[config.mk]
export PLATFORM = asap7
export DESIGN_NAME = insn_encoder
export DESIGN_NICKNAME = d
export VERILOG_FILES = /design/src/rtl/insn_encoder.sv
export SDC_FILE = /design/constraint.sdc
export NUM_CORES = 1
export LEC_CHECK = 0
export BUFFER_PORTS_ARGS = -buffer_cell BUFx4_ASAP7_75t_R
export CAP_MARGIN = 20
export CORE_MARGIN = 1
export CORE_UTILIZATION = 55
export CORNER = TC
export DETAILED_ROUTE_END_ITERATION = 10
export GPL_TIMING_DRIVEN = 1
export PLACE_DENSITY = 0.81
export RECOVER_POWER = 25
export REMOVE_ABC_BUFFERS = 1
export SYNTH_ARGS = -nofsm -noshare
export SYNTH_HDL_FRONTEND = slang
export SYNTH_SLANG_ARGS = --single-unit
[constraint.sdc]
# times in ps, capacitances in fF
create_clock -name clk -period 830 [get_ports clk]
set_clock_uncertainty 10 [all_clocks]
set_input_delay 166 -clock clk [delete_from_list [all_inputs] [get_ports clk]]
set_output_delay 166 -clock clk [all_outputs]
set_load 1 [all_outputs]
[src/rtl/insn_encoder.sv]
`default_nettype none
// ============================================================================
// Module      : insn_encoder
// Description : Packs instruction fields into a single instruction word,
//               checks the immediate against the range its opcode class can
//               hold, and presents accepted words through a two-entry skid
//               buffer with registered valid/ready handshakes.
//               Rejected field sets are consumed, flagged with a one-cycle
//               err_o pulse and counted in a saturating 8-bit counter.
// Revision    : 1.0 - initial release
// ============================================================================
module insn_encoder #(
    parameter int LEN_INSN      = 32,
    parameter int LEN_OPECODE   = 7,
    parameter int SHIFT_OPECODE = 25,
    parameter int LEN_IMMF      = 1,
    parameter int SHIFT_IMMF    = 24,
    parameter int LEN_REGNO     = 6,
    parameter int SHIFT_RD      = 18,
    parameter int SHIFT_RS      = 12,
    parameter int LEN_CC        = 4,
    parameter int SHIFT_CC      = 8,
    parameter int LEN_IMM       = 8,
    parameter int SHIFT_IMM     = 0,
    parameter int LEN_IMM_EX    = 32
) (
    input  logic                   clk,
    input  logic                   rst,
    input  logic                   in_valid,
    output logic                   in_ready,
    input  logic [LEN_OPECODE-1:0] opecode_i,
    input  logic [LEN_IMMF-1:0]    immf_i,
    input  logic [LEN_REGNO-1:0]   rd_i,
    input  logic [LEN_REGNO-1:0]   rs_i,
    input  logic [LEN_CC-1:0]      cc_i,
    input  logic [LEN_IMM_EX-1:0]  imm_i,
    output logic                   out_valid,
    input  logic                   out_ready,
    output logic [LEN_INSN-1:0]    insn_o,
    output logic                   err_o,
    output logic [7:0]             err_cnt_o
);

    // Width of the zero-extended immediate used by the 000_1xxx opcode class.
    localparam int C_IMM_NARROW = 5;

    // Opcode class codes taken from the top four opcode bits.
    localparam logic [3:0] C_GRP_SEXT_A = 4'b0000;
    localparam logic [3:0] C_GRP_NARROW = 4'b0001;
    localparam logic [3:0] C_GRP_SEXT_B = 4'b0011;

    // Buffer occupancy: EMPTY (main invalid), ONE (main only), FULL (main+skid).
    typedef enum logic [1:0] {
        ST_EMPTY = 2'd0,
        ST_ONE   = 2'd1,
        ST_FULL  = 2'd2
    } state_t;

    state_t                state_q, state_d;
    logic [LEN_INSN-1:0]   main_q, main_d;
    logic [LEN_INSN-1:0]   skid_q, skid_d;
    logic                  in_ready_q, in_ready_d;
    logic                  err_q, err_d;
    logic [7:0]            err_cnt_q, err_cnt_d;

    logic [3:0]            w_opc_grp;
    logic [LEN_IMM-1:0]    w_imm_field;
    logic                  w_imm_legal;
    logic [LEN_INSN-1:0]   w_enc_word;
    logic                  w_in_fire;
    logic                  w_out_fire;
    logic                  w_accept;
    logic                  w_reject;

    assign w_opc_grp  = opecode_i[LEN_OPECODE-1 -: 4];
    assign w_in_fire  = in_valid & in_ready_q;
    assign w_out_fire = out_valid & out_ready;
    assign w_accept   = w_in_fire & w_imm_legal;
    assign w_reject   = w_in_fire & ~w_imm_legal;

    // Select the immediate field and decide whether imm_i fits the opcode class.
    always_comb begin
        w_imm_field = '0;
        w_imm_legal = 1'b1;
        if (immf_i != '0) begin
            if ((w_opc_grp == C_GRP_SEXT_A) || (w_opc_grp == C_GRP_SEXT_B)) begin
                // Signed 8-bit: every bit from the field sign upward must match.
                w_imm_field = imm_i[LEN_IMM-1:0];
                w_imm_legal = (&imm_i[LEN_IMM_EX-1:LEN_IMM-1]) |
                              ~(|imm_i[LEN_IMM_EX-1:LEN_IMM-1]);
            end else if (w_opc_grp == C_GRP_NARROW) begin
                // Unsigned 5-bit, zero-extended into the field.
                w_imm_field[C_IMM_NARROW-1:0] = imm_i[C_IMM_NARROW-1:0];
                w_imm_legal = ~(|imm_i[LEN_IMM_EX-1:C_IMM_NARROW]);
            end else begin
                // Unsigned 8-bit.
                w_imm_field = imm_i[LEN_IMM-1:0];
                w_imm_legal = ~(|imm_i[LEN_IMM_EX-1:LEN_IMM]);
            end
        end
    end

    // Place every field at its bit position; uncovered bits stay zero.
    always_comb begin
        w_enc_word = '0;
        w_enc_word[SHIFT_OPECODE +: LEN_OPECODE] = opecode_i;
        w_enc_word[SHIFT_IMMF    +: LEN_IMMF]    = immf_i;
        w_enc_word[SHIFT_RD      +: LEN_REGNO]   = rd_i;
        w_enc_word[SHIFT_RS      +: LEN_REGNO]   = rs_i;
        w_enc_word[SHIFT_CC      +: LEN_CC]      = cc_i;
        w_enc_word[SHIFT_IMM     +: LEN_IMM]     = w_imm_field;
    end

    // Next-state logic for the skid buffer, ready flag and error reporting.
    always_comb begin
        state_d = state_q;
        main_d  = main_q;
        skid_d  = skid_q;
        case (state_q)
            ST_EMPTY: begin
                if (w_accept) begin
                    main_d  = w_enc_word;
                    state_d = ST_ONE;
                end
            end
            ST_ONE: begin
                if (w_accept && w_out_fire) begin
                    // Main drains and refills on the same edge; stays ONE.
                    main_d = w_enc_word;
                end else if (w_accept) begin
                    skid_d  = w_enc_word;
                    state_d = ST_FULL;
                end else if (w_out_fire) begin
                    state_d = ST_EMPTY;
                end
            end
            ST_FULL: begin
                if (w_out_fire) begin
                    main_d = skid_q;
                    // in_ready is low while FULL, so an accept here cannot
                    // normally coincide; if it did, it would refill the skid.
                    if (w_accept) begin
                        skid_d = w_enc_word;
                    end else begin
                        state_d = ST_ONE;
                    end
                end
            end
            default: begin
                state_d = ST_EMPTY;
            end
        endcase

        in_ready_d = (state_d != ST_FULL);
        err_d      = w_reject;
        err_cnt_d  = err_cnt_q;
        if (w_reject && (err_cnt_q != 8'hFF)) begin
            err_cnt_d = err_cnt_q + 8'd1;
        end
    end

    // State registers; reset discards any buffered word and holds in_ready low.
    always_ff @(posedge clk or negedge rst) begin
        if (!rst) begin
            state_q    <= ST_EMPTY;
            main_q     <= '0;
            skid_q     <= '0;
            in_ready_q <= 1'b0;
            err_q      <= 1'b0;
            err_cnt_q  <= 8'd0;
        end else begin
            state_q    <= state_d;
            main_q     <= main_d;
            skid_q     <= skid_d;
            in_ready_q <= in_ready_d;
            err_q      <= err_d;
            err_cnt_q  <= err_cnt_d;
        end
    end

    assign in_ready  = in_ready_q;
    assign out_valid = (state_q != ST_EMPTY);
    assign insn_o    = main_q;
    assign err_o     = err_q;
    assign err_cnt_o = err_cnt_q;

endmodule
`default_nettype wire

==> metrics.yaml, run 1 <==
sta:
  final.setup.tns_ps: 0
  setup_violations: 0
  fmax_mhz: 1950
  hold_viol: 0
  tightest_slew_ps: 358
  min_period_over_period_pct: 61.6
  fin_crit_ps: 512
  slew_headroom_pct: -11.9
  rsz0062_at_grt: "false"
  drv_slew: 77
route:
  wl_per_cell_um: 1.81
  routed_via_density: 6.74
  routed_wl_mm: 1.21
  drc: 0
  final_antenna_net_count: 0
  first_pass_iters: 3
  dr_total_vias: 4500
  drt-initial-drc-count: 135
job:
  maxCapViolations: 0
clocking:
  clk_pin_slew_ps: 37
  htreeDepth: 3
  worstSkewPairLatency_ps: 65
  cts-root-buf: "BUFx2"
  post_cts_resized: 0
  cts_setup_buffers: 0
  cts_buffers: 9
  cts_max_path_buffers: 2
  cts.sinks: 76
  cts_tree: "done"
  ctsHoldBuffers: 0
synthesis:
  netlist.area_leader.share_pct: 47.1
  synth_cell_types: 28
  yosysSeqAreaShare_pct: 47.1
  ys_ff_latch: 76
  async_flop_share_pct: 100
  ys.flop_type: "DFFASRHQNx1"
  synthTopCellsByArea: "DFFASRHQNx1, AOI21x1, OA211x2"
  netlist.top_cell.by_area: "DFFASRHQNx1"
  synth.avg_cell_area_um2: 0.144
  syn-instance-count: 426
  synth_area_um2: 61.2
  yosysWarnings: 1
layout:
  area_growth_pct: 24.7
  num-nets-final: 647
  final_cells: 668
  drive_gt1_share_pct: 34.6
  fill_cells: 591
  diodes: 0
pwr:
  power_switching_w: 0.000127
  p_per_area_nw_per_um2: 5320
  pwr-share-seq_pct: 45.5
  swShare_pct: 31.4
  leakage_nw: 52.2
  vdd_drop_max_uv: 2500
  combinationalPowerShare_pct: 38.1
  power.share.clock_pct: 16.3
  p_int_w: 0.000279
floorplanning:
  fp.dieH_um: 12.5
  core_area_um2: 107
  io_pins: 103
  dieArea_um2: 157
  die_w_um: 12.5
  initial_core_util_pct: 56.9
  rows: 38
worst_setup_path:
  crit_arrival_ps: 546
  critPathRequiredTime_ps: 864
  end_kind: "flop"
  cp.buffers_inverters: 1
  cpMaxStageDelayCell: "AO31x2"
  cpPeakStageDelay_ps: 124
  start_kind: "input pin"
  crit_fanout: 56
  path_cells: "BUFx4, NAND3x1, AO21x1, AO31x2, OA21x2"
  worstSetupPathType: "in2reg"
  critPathTopFamily: "compound AO/OA/AOI/OAI gates"
status:
  run_status: "finished, violations left"
  violations: "max-slew violations"
global_route:
  grt_max_degree: 77
  grt_pass1_vias: 4274
  track_usage_pct: 9.53
  grt_pass1_wl_mm: 2.01
  grt_overflow: 0
placement:
  numPlacedInstances: 652
  gp_congestion: 0.528
  io_buffers: 102
  hpwl_um: 856
min_path:
  worstHoldPathType: "reg2reg"
==> registers in the layout (all words and copies together) (netlist names) <==
register and cells:
err_o 1, state_q 2, err_cnt_o 8, insn_o 32
skid_q 32, in_ready 1
==> path summary, 6_finish.rpt <==
kind                                          startpoint                        to  slack (ps)  depth (start not counted)
worst max-delay path                           out_ready    skid_q[17]$_DFFE_PN0P_         318                          5
worst min-delay path            err_cnt_o[7]$_DFFE_PN0P_  err_cnt_o[7]$_DFFE_PN0P_          47                          1
worst max register to register      state_q[1]$_DFF_PN0_    skid_q[17]$_DFFE_PN0P_         328                          5
worst min register to register  err_cnt_o[7]$_DFFE_PN0P_  err_cnt_o[7]$_DFFE_PN0P_          47                          1
max in group asynchronous                            rst           err_o$_DFF_PN0_         581                          1
min in group asynchronous                            rst    skid_q[10]$_DFFE_PN0P_         140                          1
==> synth_stat cells, types with 3 or more instances <==
| library cell | n |
|---|---|
| BUFx3 | 6 |
| INVx1 | 57 |
| NAND3x1 | 3 |
| DFFASRHQNx1 | 76 |
| AO21x1 | 42 |
| OAI21x1 | 4 |
| XNOR2x2 | 7 |
| OR3x1 | 6 |
| AOI21x1 | 42 |
| OA211x2 | 32 |
| OR4x1 | 7 |
| AND3x1 | 6 |
| AND4x1 | 8 |
| OA21x2 | 34 |
| BUFx2 | 19 |
| AND2x2 | 4 |
| NOR2x1 | 26 |
| NAND2x1 | 32 |
| BUFx6f | 4 |
==> metal layers <==
metal  GRT usage, %  up-vias  routed length [µm]
M1                -     1681                   -
M2             21.2     2446                 413
M3             19.1      320                 614
M4             3.22       53                 137
M5             3.20        0                  40
M6                0        0                   0
M7                0        -                   0
==> through the flow <==
stage / util, % / hold slack (ps) / setup WS, ps / power (W) / cell area (µm²)
6_report: 71.0 / 47.4 / 318 / 0.000406 / 76.3
5_1_grt: 71.0 / 49.4 / 314 / 0.000421 / 76.3
3_5_place_dp: 69.6 / 49.6 / 260 / 0.000344 / 74.8
4_1_cts: 71.0 / 47.6 / 327 / 0.000408 / 76.4
2_1_floorplan: - / 47.0 / 260 / 0.000287 / 61.9
3_3_place_gp: 69.6 / 48.5 / 264 / 0.000341 / 74.8
==> logic make-up (layout without fill, tap and decap cells) <==
family,Yosys count,in the layout,synth area share (%)
AO/OA/AOI/OAI,157,157,27.7
AND/OR/NAND/NOR,98,98,15.0
buffers and inverters,87,178,8.34
flip-flops,76,76,47.1
XOR/XNOR,7,7,1.83
other,1,76,0.0715
==> cells in the final DEF, fill, tap and decap left out, drive strengths merged, types with 8 or more instances in the layout <==
cell / Yosys / layout
TIEHI: 1 / 76
OA21: 34 / 34
AO21: 42 / 42
NOR2: 27 / 27
DFFASRHQN: 76 / 76
BUF: 30 / 117
AND4: 8 / 8
NAND2: 32 / 32
INV: 57 / 61
AOI21: 42 / 42
OA211: 32 / 32
==> power groups by stage <==
stage	registers (W)	logic [W]	clock network (W)
after floorplan	0.000184	0.000103	0
after global placement	0.000188	0.000153	0
after detailed placement	0.000189	0.000156	0
after CTS	0.000185	0.000156	0.0000672
after global routing	0.000187	0.000163	0.0000703
final	0.000185	0.000155	0.0000664
==> area by class of cell <==
class,count,area [µm²],area share (%)
Clock buffer,12,1.24,1.62
Inverter,57,2.49,3.27
Tie cell,76,3.32,4.36
Timing Repair Buffer,105,10.6,13.9
Sequential cell,76,28.8,37.7
Multi-Input combinational cell,262,27.3,35.7
Tap cell,76,2.22,2.90
Clock inverter,4,0.350,0.458
Power figures use the tool's default switching activity.
==> run 2: changes to the inputs <==
==> constraint.sdc (replaced) <==
# times in ps, capacitances in fF
create_clock -name clk -period 474 [get_ports clk]
set_clock_uncertainty 10 [all_clocks]
set_input_delay 94.8 -clock clk [delete_from_list [all_inputs] [get_ports clk]]
set_output_delay 94.8 -clock clk [all_outputs]
set_load 1 [all_outputs]
==> run 2 against run 1 <==
The run still ends with max-slew violations unresolved. Hold slack got worse by 2.9 ps. Register-to-register slack lost 210 ps. Via count shrank 0.44%. Combinational power up 77%. Setup slack got worse by 200 ps. Cell area up 0.82%. Non-clock buffer count up 6.
==> metrics.yaml, run 2 (synthesis results as in run 1) <==
route:
  routed_via_density: 6.66  # -1.2%
  drc: 0  # unchanged
  final_antenna_net_count: 0  # unchanged
  routed_wl_mm: 1.21  # +0.50%
  first_pass_iters: 4  # +1
  dr_total_vias: 4480  # -0.44%
  drt-initial-drc-count: 159  # +18%
  wl_per_cell_um: 1.80  # -0.25%
placement:
  gp_congestion: 0.537  # +1.8%
  io_buffers: 102  # unchanged
  hpwl_um: 877  # +2.5%
job:
  maxCapViolations: 0  # unchanged
layout:
  register_area_um2: 28.8  # unchanged
  diodes: 0  # unchanged
  fill_cells: 562  # -4.9%
  fin_util_pct: 71.6  # +0.58 points
  final_common_cell: "BUFx4"
  drive_gt1_share_pct: 35.2  # +0.55 points
  mostFrequentLayoutCells: "BUFx4, DFFASRHQNx1, TIEHIx1"
  num-nets-final: 653  # +0.93%
  area_growth_pct: 25.7
  multiInputGateArea_um2: 27.3  # unchanged
worst_setup_path:
  worstSetupPathType: "reg2reg"
  reg2reg_slack_ps: 114  # -214 ps
  r2r_end: "skid_q[1]$_DFFE_PN0P_"
  ff2ff_path_depth: 7  # +2
  start_kind: "flop"
  end_kind: "flop"
  crit_fanout: 32  # -43%
  r2r_start: "state_q[0]$_DFF_PN0_"
  crit_arrival_ps: 399  # -147 ps
  critPathRequiredTime_ps: 513  # -351 ps
pwr:
  power.share.clock_pct: 16.6  # +0.3 points
  pwr-share-seq_pct: 45.1  # -0.4 points
  vdd_drop_max_uv: 4770  # +91%
  p_int_w: 0.000499  # +79%
  p_per_area_nw_per_um2: 9290  # +75%
  finalPower_w: 0.000715  # +76%
  leakage_nw: 53.3  # +2.2%
  combinationalPowerShare_pct: 38.3  # +0.2 points
  swShare_pct: 30.1  # -1.2 points
  power_switching_w: 0.000215  # +69%
global_route:
  grt_pass1_wl_mm: 2.00  # -0.60%
  grt_overflow: 0  # unchanged
  grt_pass1_vias: 4243  # -0.73%
  grt_max_degree: 77  # unchanged
  track_usage_pct: 9.46  # -0.070 points
min_path:
  holdPathStages: 2  # +1
  hold_start: "rd_i[3]"
  worstHoldPathType: "in2reg"
  whs_endpoint: "skid_q[21]$_DFFE_PN0P_"
sta:
  fmax_mhz: 2780
  slew_headroom_pct: -15.3  # -3.3 points
  hold_viol: 0  # unchanged
  rsz0062_at_grt: "false"
  drv_slew: 77  # unchanged
  tightest_slew_ps: 369  # +10.6 ps
  fin_crit_ps: 360
  min_period_over_period_pct: 75.9
  setup_violations: 0  # unchanged
clocking:
  cts_buffers: 9  # unchanged
  cts_setup_buffers: 0  # unchanged
  ctsHoldBuffers: 0  # unchanged
  post_cts_resized: 0  # unchanged
  clk_pin_slew_ps: 36  # about the same
  cts_max_path_buffers: 2  # unchanged
  worstSkewPairLatency_ps: 63  # -2 ps
  cts.sinks: 76  # unchanged
  cts_tree: "done"
  htreeDepth: 3  # unchanged
  cts-root-buf: "BUFx2"
floorplanning:
  fp.dieH_um: 12.5  # unchanged
  dieArea_um2: 157  # unchanged
  initial_core_util_pct: 56.9  # unchanged
  rows: 38  # unchanged
  core_area_um2: 107  # unchanged
  io_pins: 103  # unchanged
  die_w_um: 12.5  # unchanged
status:
  run_status: "finished, violations left"
  violations: "max-slew violations"
[run 2: changes by cell type in the layout (fill, tap and decap cells not counted)]
cell    previous run  this run
INVx5              1         0
BUFx8              1         4
INVx4              2         0
BUFx2             10        11
INVx3              1         0
BUFx3              3         8
BUFx6f             0         1
BUFx10             2         1
[run 2: final cells by class]
| cell class | instances | area share (%) |
|---|---|---|
| Tie cell | 76 | 4.32 |
| Inverter | 57 | 3.24 |
| Multi-Input combinational cell | 262 | 35.4 |
| Sequential cell | 76 | 37.4 |
| Timing Repair Buffer | 111 | 14.6 |
| Clock buffer | 15 | 2.12 |
| Tap cell | 76 | 2.88 |
[run 2: how the worst max path moves through the flow]
| stage | start | endpoint | slack (ps) |
|---|---|---|---|
| after floorplan | imm_i[17] | insn_o[0]$_DFFE_PN0P_ | -25 |
| after global placement | imm_i[17] | insn_o[28]$_DFFE_PN0P_ | 69 |
| after detailed placement | imm_i[17] | insn_o[28]$_DFFE_PN0P_ | 66 |
| after CTS | state_q[0]$_DFF_PN0_ | skid_q[0]$_DFFE_PN0P_ | 114 |
| after global routing | state_q[0]$_DFF_PN0_ | skid_q[1]$_DFFE_PN0P_ | 106 |
| final | state_q[0]$_DFF_PN0_ | skid_q[1]$_DFFE_PN0P_ | 114 |
[run 2: layer usage]
layer / up-vias / wire length (µm) / global-route usage (%)
M7: - / 0 / 0
M6: 0 / 0 / 0
M5: 0 / 47 / 3.35
M4: 56 / 133 / 3.17
M3: 300 / 605 / 18.8
M2: 2432 / 425 / 21.2
M1: 1692 / - / -
[run 2: power groups by stage]
stage                     clock network [W]  logic, W  registers, W
after floorplan                           0  0.000180      0.000322
after global placement                    0  0.000270      0.000327
after CTS                          0.000120  0.000275      0.000322
after global routing               0.000126  0.000287      0.000326
after detailed placement                  0  0.000274      0.000329
final                              0.000119  0.000274      0.000322
[run 2: critical path, stage by stage, from the launching register on]
cell and delay [ps]:
DFFASRHQNx1 92, NOR2x1 36, NAND2x1 31, AO21x1 34, AO31x2 33, BUFx3 48
AO21x1 31, OA21x2 22
[run 2: through the flow]
step / setup WS (ps) / cells / hold WS [ps] / setup TNS [ps] / cell area (µm²)
final: 114 / 673 / 44.6 / 0 / 77.0
after global routing: 106 / 673 / 36.0 / 0 / 77.0
after CTS: 114 / 673 / 42.6 / 0 / 77.0
after detailed placement: 65.6 / 658 / 49.5 / 0 / 75.3
after global placement: 69.3 / 658 / 48.6 / 0 / 75.3
after floorplan: -25.1 / 471 / 47.0 / -804 / 61.9
==> run 3: changes to the inputs <==
--- a/config.mk
+++ b/config.mk
@@ -8,11 +8,11 @@
 export BUFFER_PORTS_ARGS = -buffer_cell BUFx4_ASAP7_75t_R
 export CAP_MARGIN = 20
 export CORE_MARGIN = 1
-export CORE_UTILIZATION = 55
+export CORE_UTILIZATION = 50
 export CORNER = TC
 export DETAILED_ROUTE_END_ITERATION = 10
 export GPL_TIMING_DRIVEN = 1
-export PLACE_DENSITY = 0.81
+export PLACE_DENSITY = 0.78
 export RECOVER_POWER = 25
 export REMOVE_ABC_BUFFERS = 1
 export SYNTH_ARGS = -nofsm -noshare
==> constraint.sdc (replaced) <==
# times in ps, capacitances in fF
create_clock -name clk -period 320 [get_ports clk]
set_clock_uncertainty 10 [all_clocks]
set_input_delay 64 -clock clk [delete_from_list [all_inputs] [get_ports clk]]
set_output_delay 64 -clock clk [all_outputs]
set_load 1 [all_outputs]
==> run 3 against run 2 <==
The run still ends with max-slew violations unresolved. Wire length increased by 3.1%. Largest cell class unchanged. First-iteration DRC count decreased by 37%. Sequential share of layout area decreased by 0.99 points. Utilization decreased by 5.2 points. Cell count increased by 3.1%. Critical endpoint is now skid_q[2]$_DFFE_PN0P_. Via count increased by 2.3%. Maximum frequency increased by 16%. Non-clock buffer count increased by 18.
==> metrics.yaml, run 3 (synthesis results as in run 1) <==
global_route:
  grt_use_m2_pct: 19.6  # -1.6 points
  grt_max_degree: 77  # unchanged
  grt_overflow: 0  # unchanged
  grt_pass1_wl_mm: 2.01  # +0.65%
  grt_pass1_vias: 4576  # +7.8%
  m3_usage_pct: 18.7  # -0.12 points
  use_m4_pct: 2.26  # -0.91 points
  busiest_layer: "M2"
  track_usage_pct: 9.12  # -0.33 points
status:
  violations: "max-slew violations"
  run_status: "finished, violations left"
worst_setup_path:
  ff2ff_path_depth: 7  # unchanged
  cp.depth: 7  # unchanged
  worstSetupStartpoint: "state_q[0]$_DFF_PN0_"
  crit_fanout: 12  # -63%
  reg2reg_slack_ps: 10  # -104 ps
  worstSetupPathType: "reg2reg"
  critPathTopFamily: "compound AO/OA/AOI/OAI gates"
  r2r_end: "skid_q[2]$_DFFE_PN0P_"
  path_cells: "NOR2x1, NAND2x1, AO21x1, AO31x2, BUFx3, AO21x1, OA21x2"
  start_kind: "flop"
  end_kind: "flop"
  cpPeakStageDelay_ps: 69  # -23 ps
  crit_top_cell: "AO21x1"
  crit_arrival_ps: 345  # -54 ps
  cpMaxStageDelayCell: "DFFASRHQNx1"
  cp.buffers_inverters: 1  # unchanged
  cp-endpoint: "skid_q[2]$_DFFE_PN0P_"
  r2r_start: "state_q[0]$_DFF_PN0_"
  critPathRequiredTime_ps: 355  # -158 ps
clocking:
  cts_max_path_buffers: 2  # unchanged
  worstSkewPairLatency_ps: 62  # -2 ps
  post_cts_resized: 0  # unchanged
  cts_tree: "done"
  ctsHoldBuffers: 0  # unchanged
  cts_buffers: 9  # unchanged
  clk_pin_slew_ps: 22  # -13 ps
  htreeDepth: 3  # unchanged
  cts-root-buf: "BUFx4"
  cts.sinks: 76  # unchanged
floorplanning:
  rows: 40  # +5.3%
  die_w_um: 13.1  # +4.1%
  core_area_um2: 119  # +11%
  fp.dieH_um: 13.1  # +4.1%
  dieArea_um2: 171  # +8.4%
  initial_core_util_pct: 51.4  # -5.5 points
  io_pins: 103  # unchanged
sta:
  min_period_over_period_pct: 96.8  # +21 points
  drv_slew: 77  # unchanged
  tightest_slew_ps: 350  # -19.2 ps
  fmax_mhz: 3230  # +16%
  hold_viol: 0  # unchanged
  fin_crit_ps: 310  # -50.0 ps
  slew_headroom_pct: -9.26  # +6.0 points
  setup_violations: 0  # unchanged
  setup_ws_ps: 10.1  # -104 ps
  rsz0062_at_grt: "false"
route:
  routed_via_density: 6.60  # -0.82%
  wl_per_cell_um: 1.80  # about the same
  dr_total_vias: 4582  # +2.3%
  routed_wl_mm: 1.25  # +3.1%
  final_antenna_net_count: 0  # unchanged
  drt-initial-drc-count: 100  # -37%
  drc: 0  # unchanged
  first_pass_iters: 4  # unchanged
layout:
  fill_cells: 636  # +13%
  final_cells: 694  # +3.1%
  diodes: 0  # unchanged
  area_growth_pct: 29.1
  num-nets-final: 671  # +2.8%
  drive_gt1_share_pct: 37.0  # +1.8 points
  mostFrequentLayoutCells: "BUFx4, DFFASRHQNx1, TIEHIx1"
  final_common_cell: "BUFx4"
placement:
  hpwl_um: 922  # +5.2%
  place_worst_setup_slack_ps: -25.2  # -90.8 ps
  numPlacedInstances: 679  # +3.2%
  io_buffers: 102  # unchanged
  gp_congestion: 0.541  # +0.63%
pwr:
  vdd_drop_max_uv: 7140  # +50%
  leakage_nw: 56.6  # +6.2%
  p_per_area_nw_per_um2: 13600  # +46%
min_path:
  hold_start: "opecode_i[0]"
  worstHoldPathType: "in2reg"
job:
  maxCapViolations: 0  # unchanged
-- run 3: worst reg2reg max path, delay by kind of cell (launching register included) --
family | cells | stage delay [ps]
compound gates | 4 | 124
buf+inv | 1 | 36
simple gates | 2 | 54
flops | 1 | 69
-- run 3: metal layers --
layer | wire length (µm) | up-vias
M1 | - | 1727
M2 | 416 | 2443
M3 | 614 | 325
M4 | 129 | 87
M5 | 87 | 0
M6 | 0 | 0
M7 | 0 | -
-- run 3: layout make-up --
class                      count  area, µm²  share of cell area [%]
sequential                    76       28.8                    36.5
multi-input combinational    262       27.3                    34.5
timing repair buffer         129       13.2                    16.7
tie                           76       3.32                    4.21
inverter                      57       2.49                    3.15
tap                           80       2.33                    2.95
clock buffer                  13       1.55                    1.96
clock inverter                 1     0.0729                  0.0922
-- run 3: how the worst min path moves through the flow --
stage	endpoint	slack [ps]	depth (start not counted)
after floorplan	err_cnt_o[0]$_DFFE_PN0P_	33	0
after detailed placement	err_cnt_o[7]$_DFFE_PN0P_	51	1
after CTS	skid_q[15]$_DFFE_PN0P_	19	2
after global routing	skid_q[22]$_DFFE_PN0P_	17	2
final	skid_q[25]$_DFFE_PN0P_	21	2
after global placement	err_cnt_o[7]$_DFFE_PN0P_	50	1
-- run 3: what timing repair did --
item / in CTS / in global routing
endpoints found under the setup margin: 0 / 6
setup buffers: 0 / 1
endpoints found under the hold margin: 0 / 0
-- run 3: through the flow --
step	hold WS (ps)	util (%)	area, µm²	setup TNS [ps]	total power, W
final	20.9	66.4	79.0	0	0.00107
after global routing	16.5	66.4	79.0	0	0.00111
after CTS	19.3	66.4	79.0	0	0.00108
after detailed placement	50.8	65.0	77.4	-1109	0.000902
after global placement	49.6	65.0	77.4	-1050	0.000894
after floorplan	32.8	-	61.9	-8004	0.000743
-- run 3: report_power, final --
group	switching (W)	internal [W]	leakage (nW)
registers	0.0000643	0.000414	14.3
clock network	0.0000903	0.0000887	2.00
logic	0.000166	0.000249	40.3
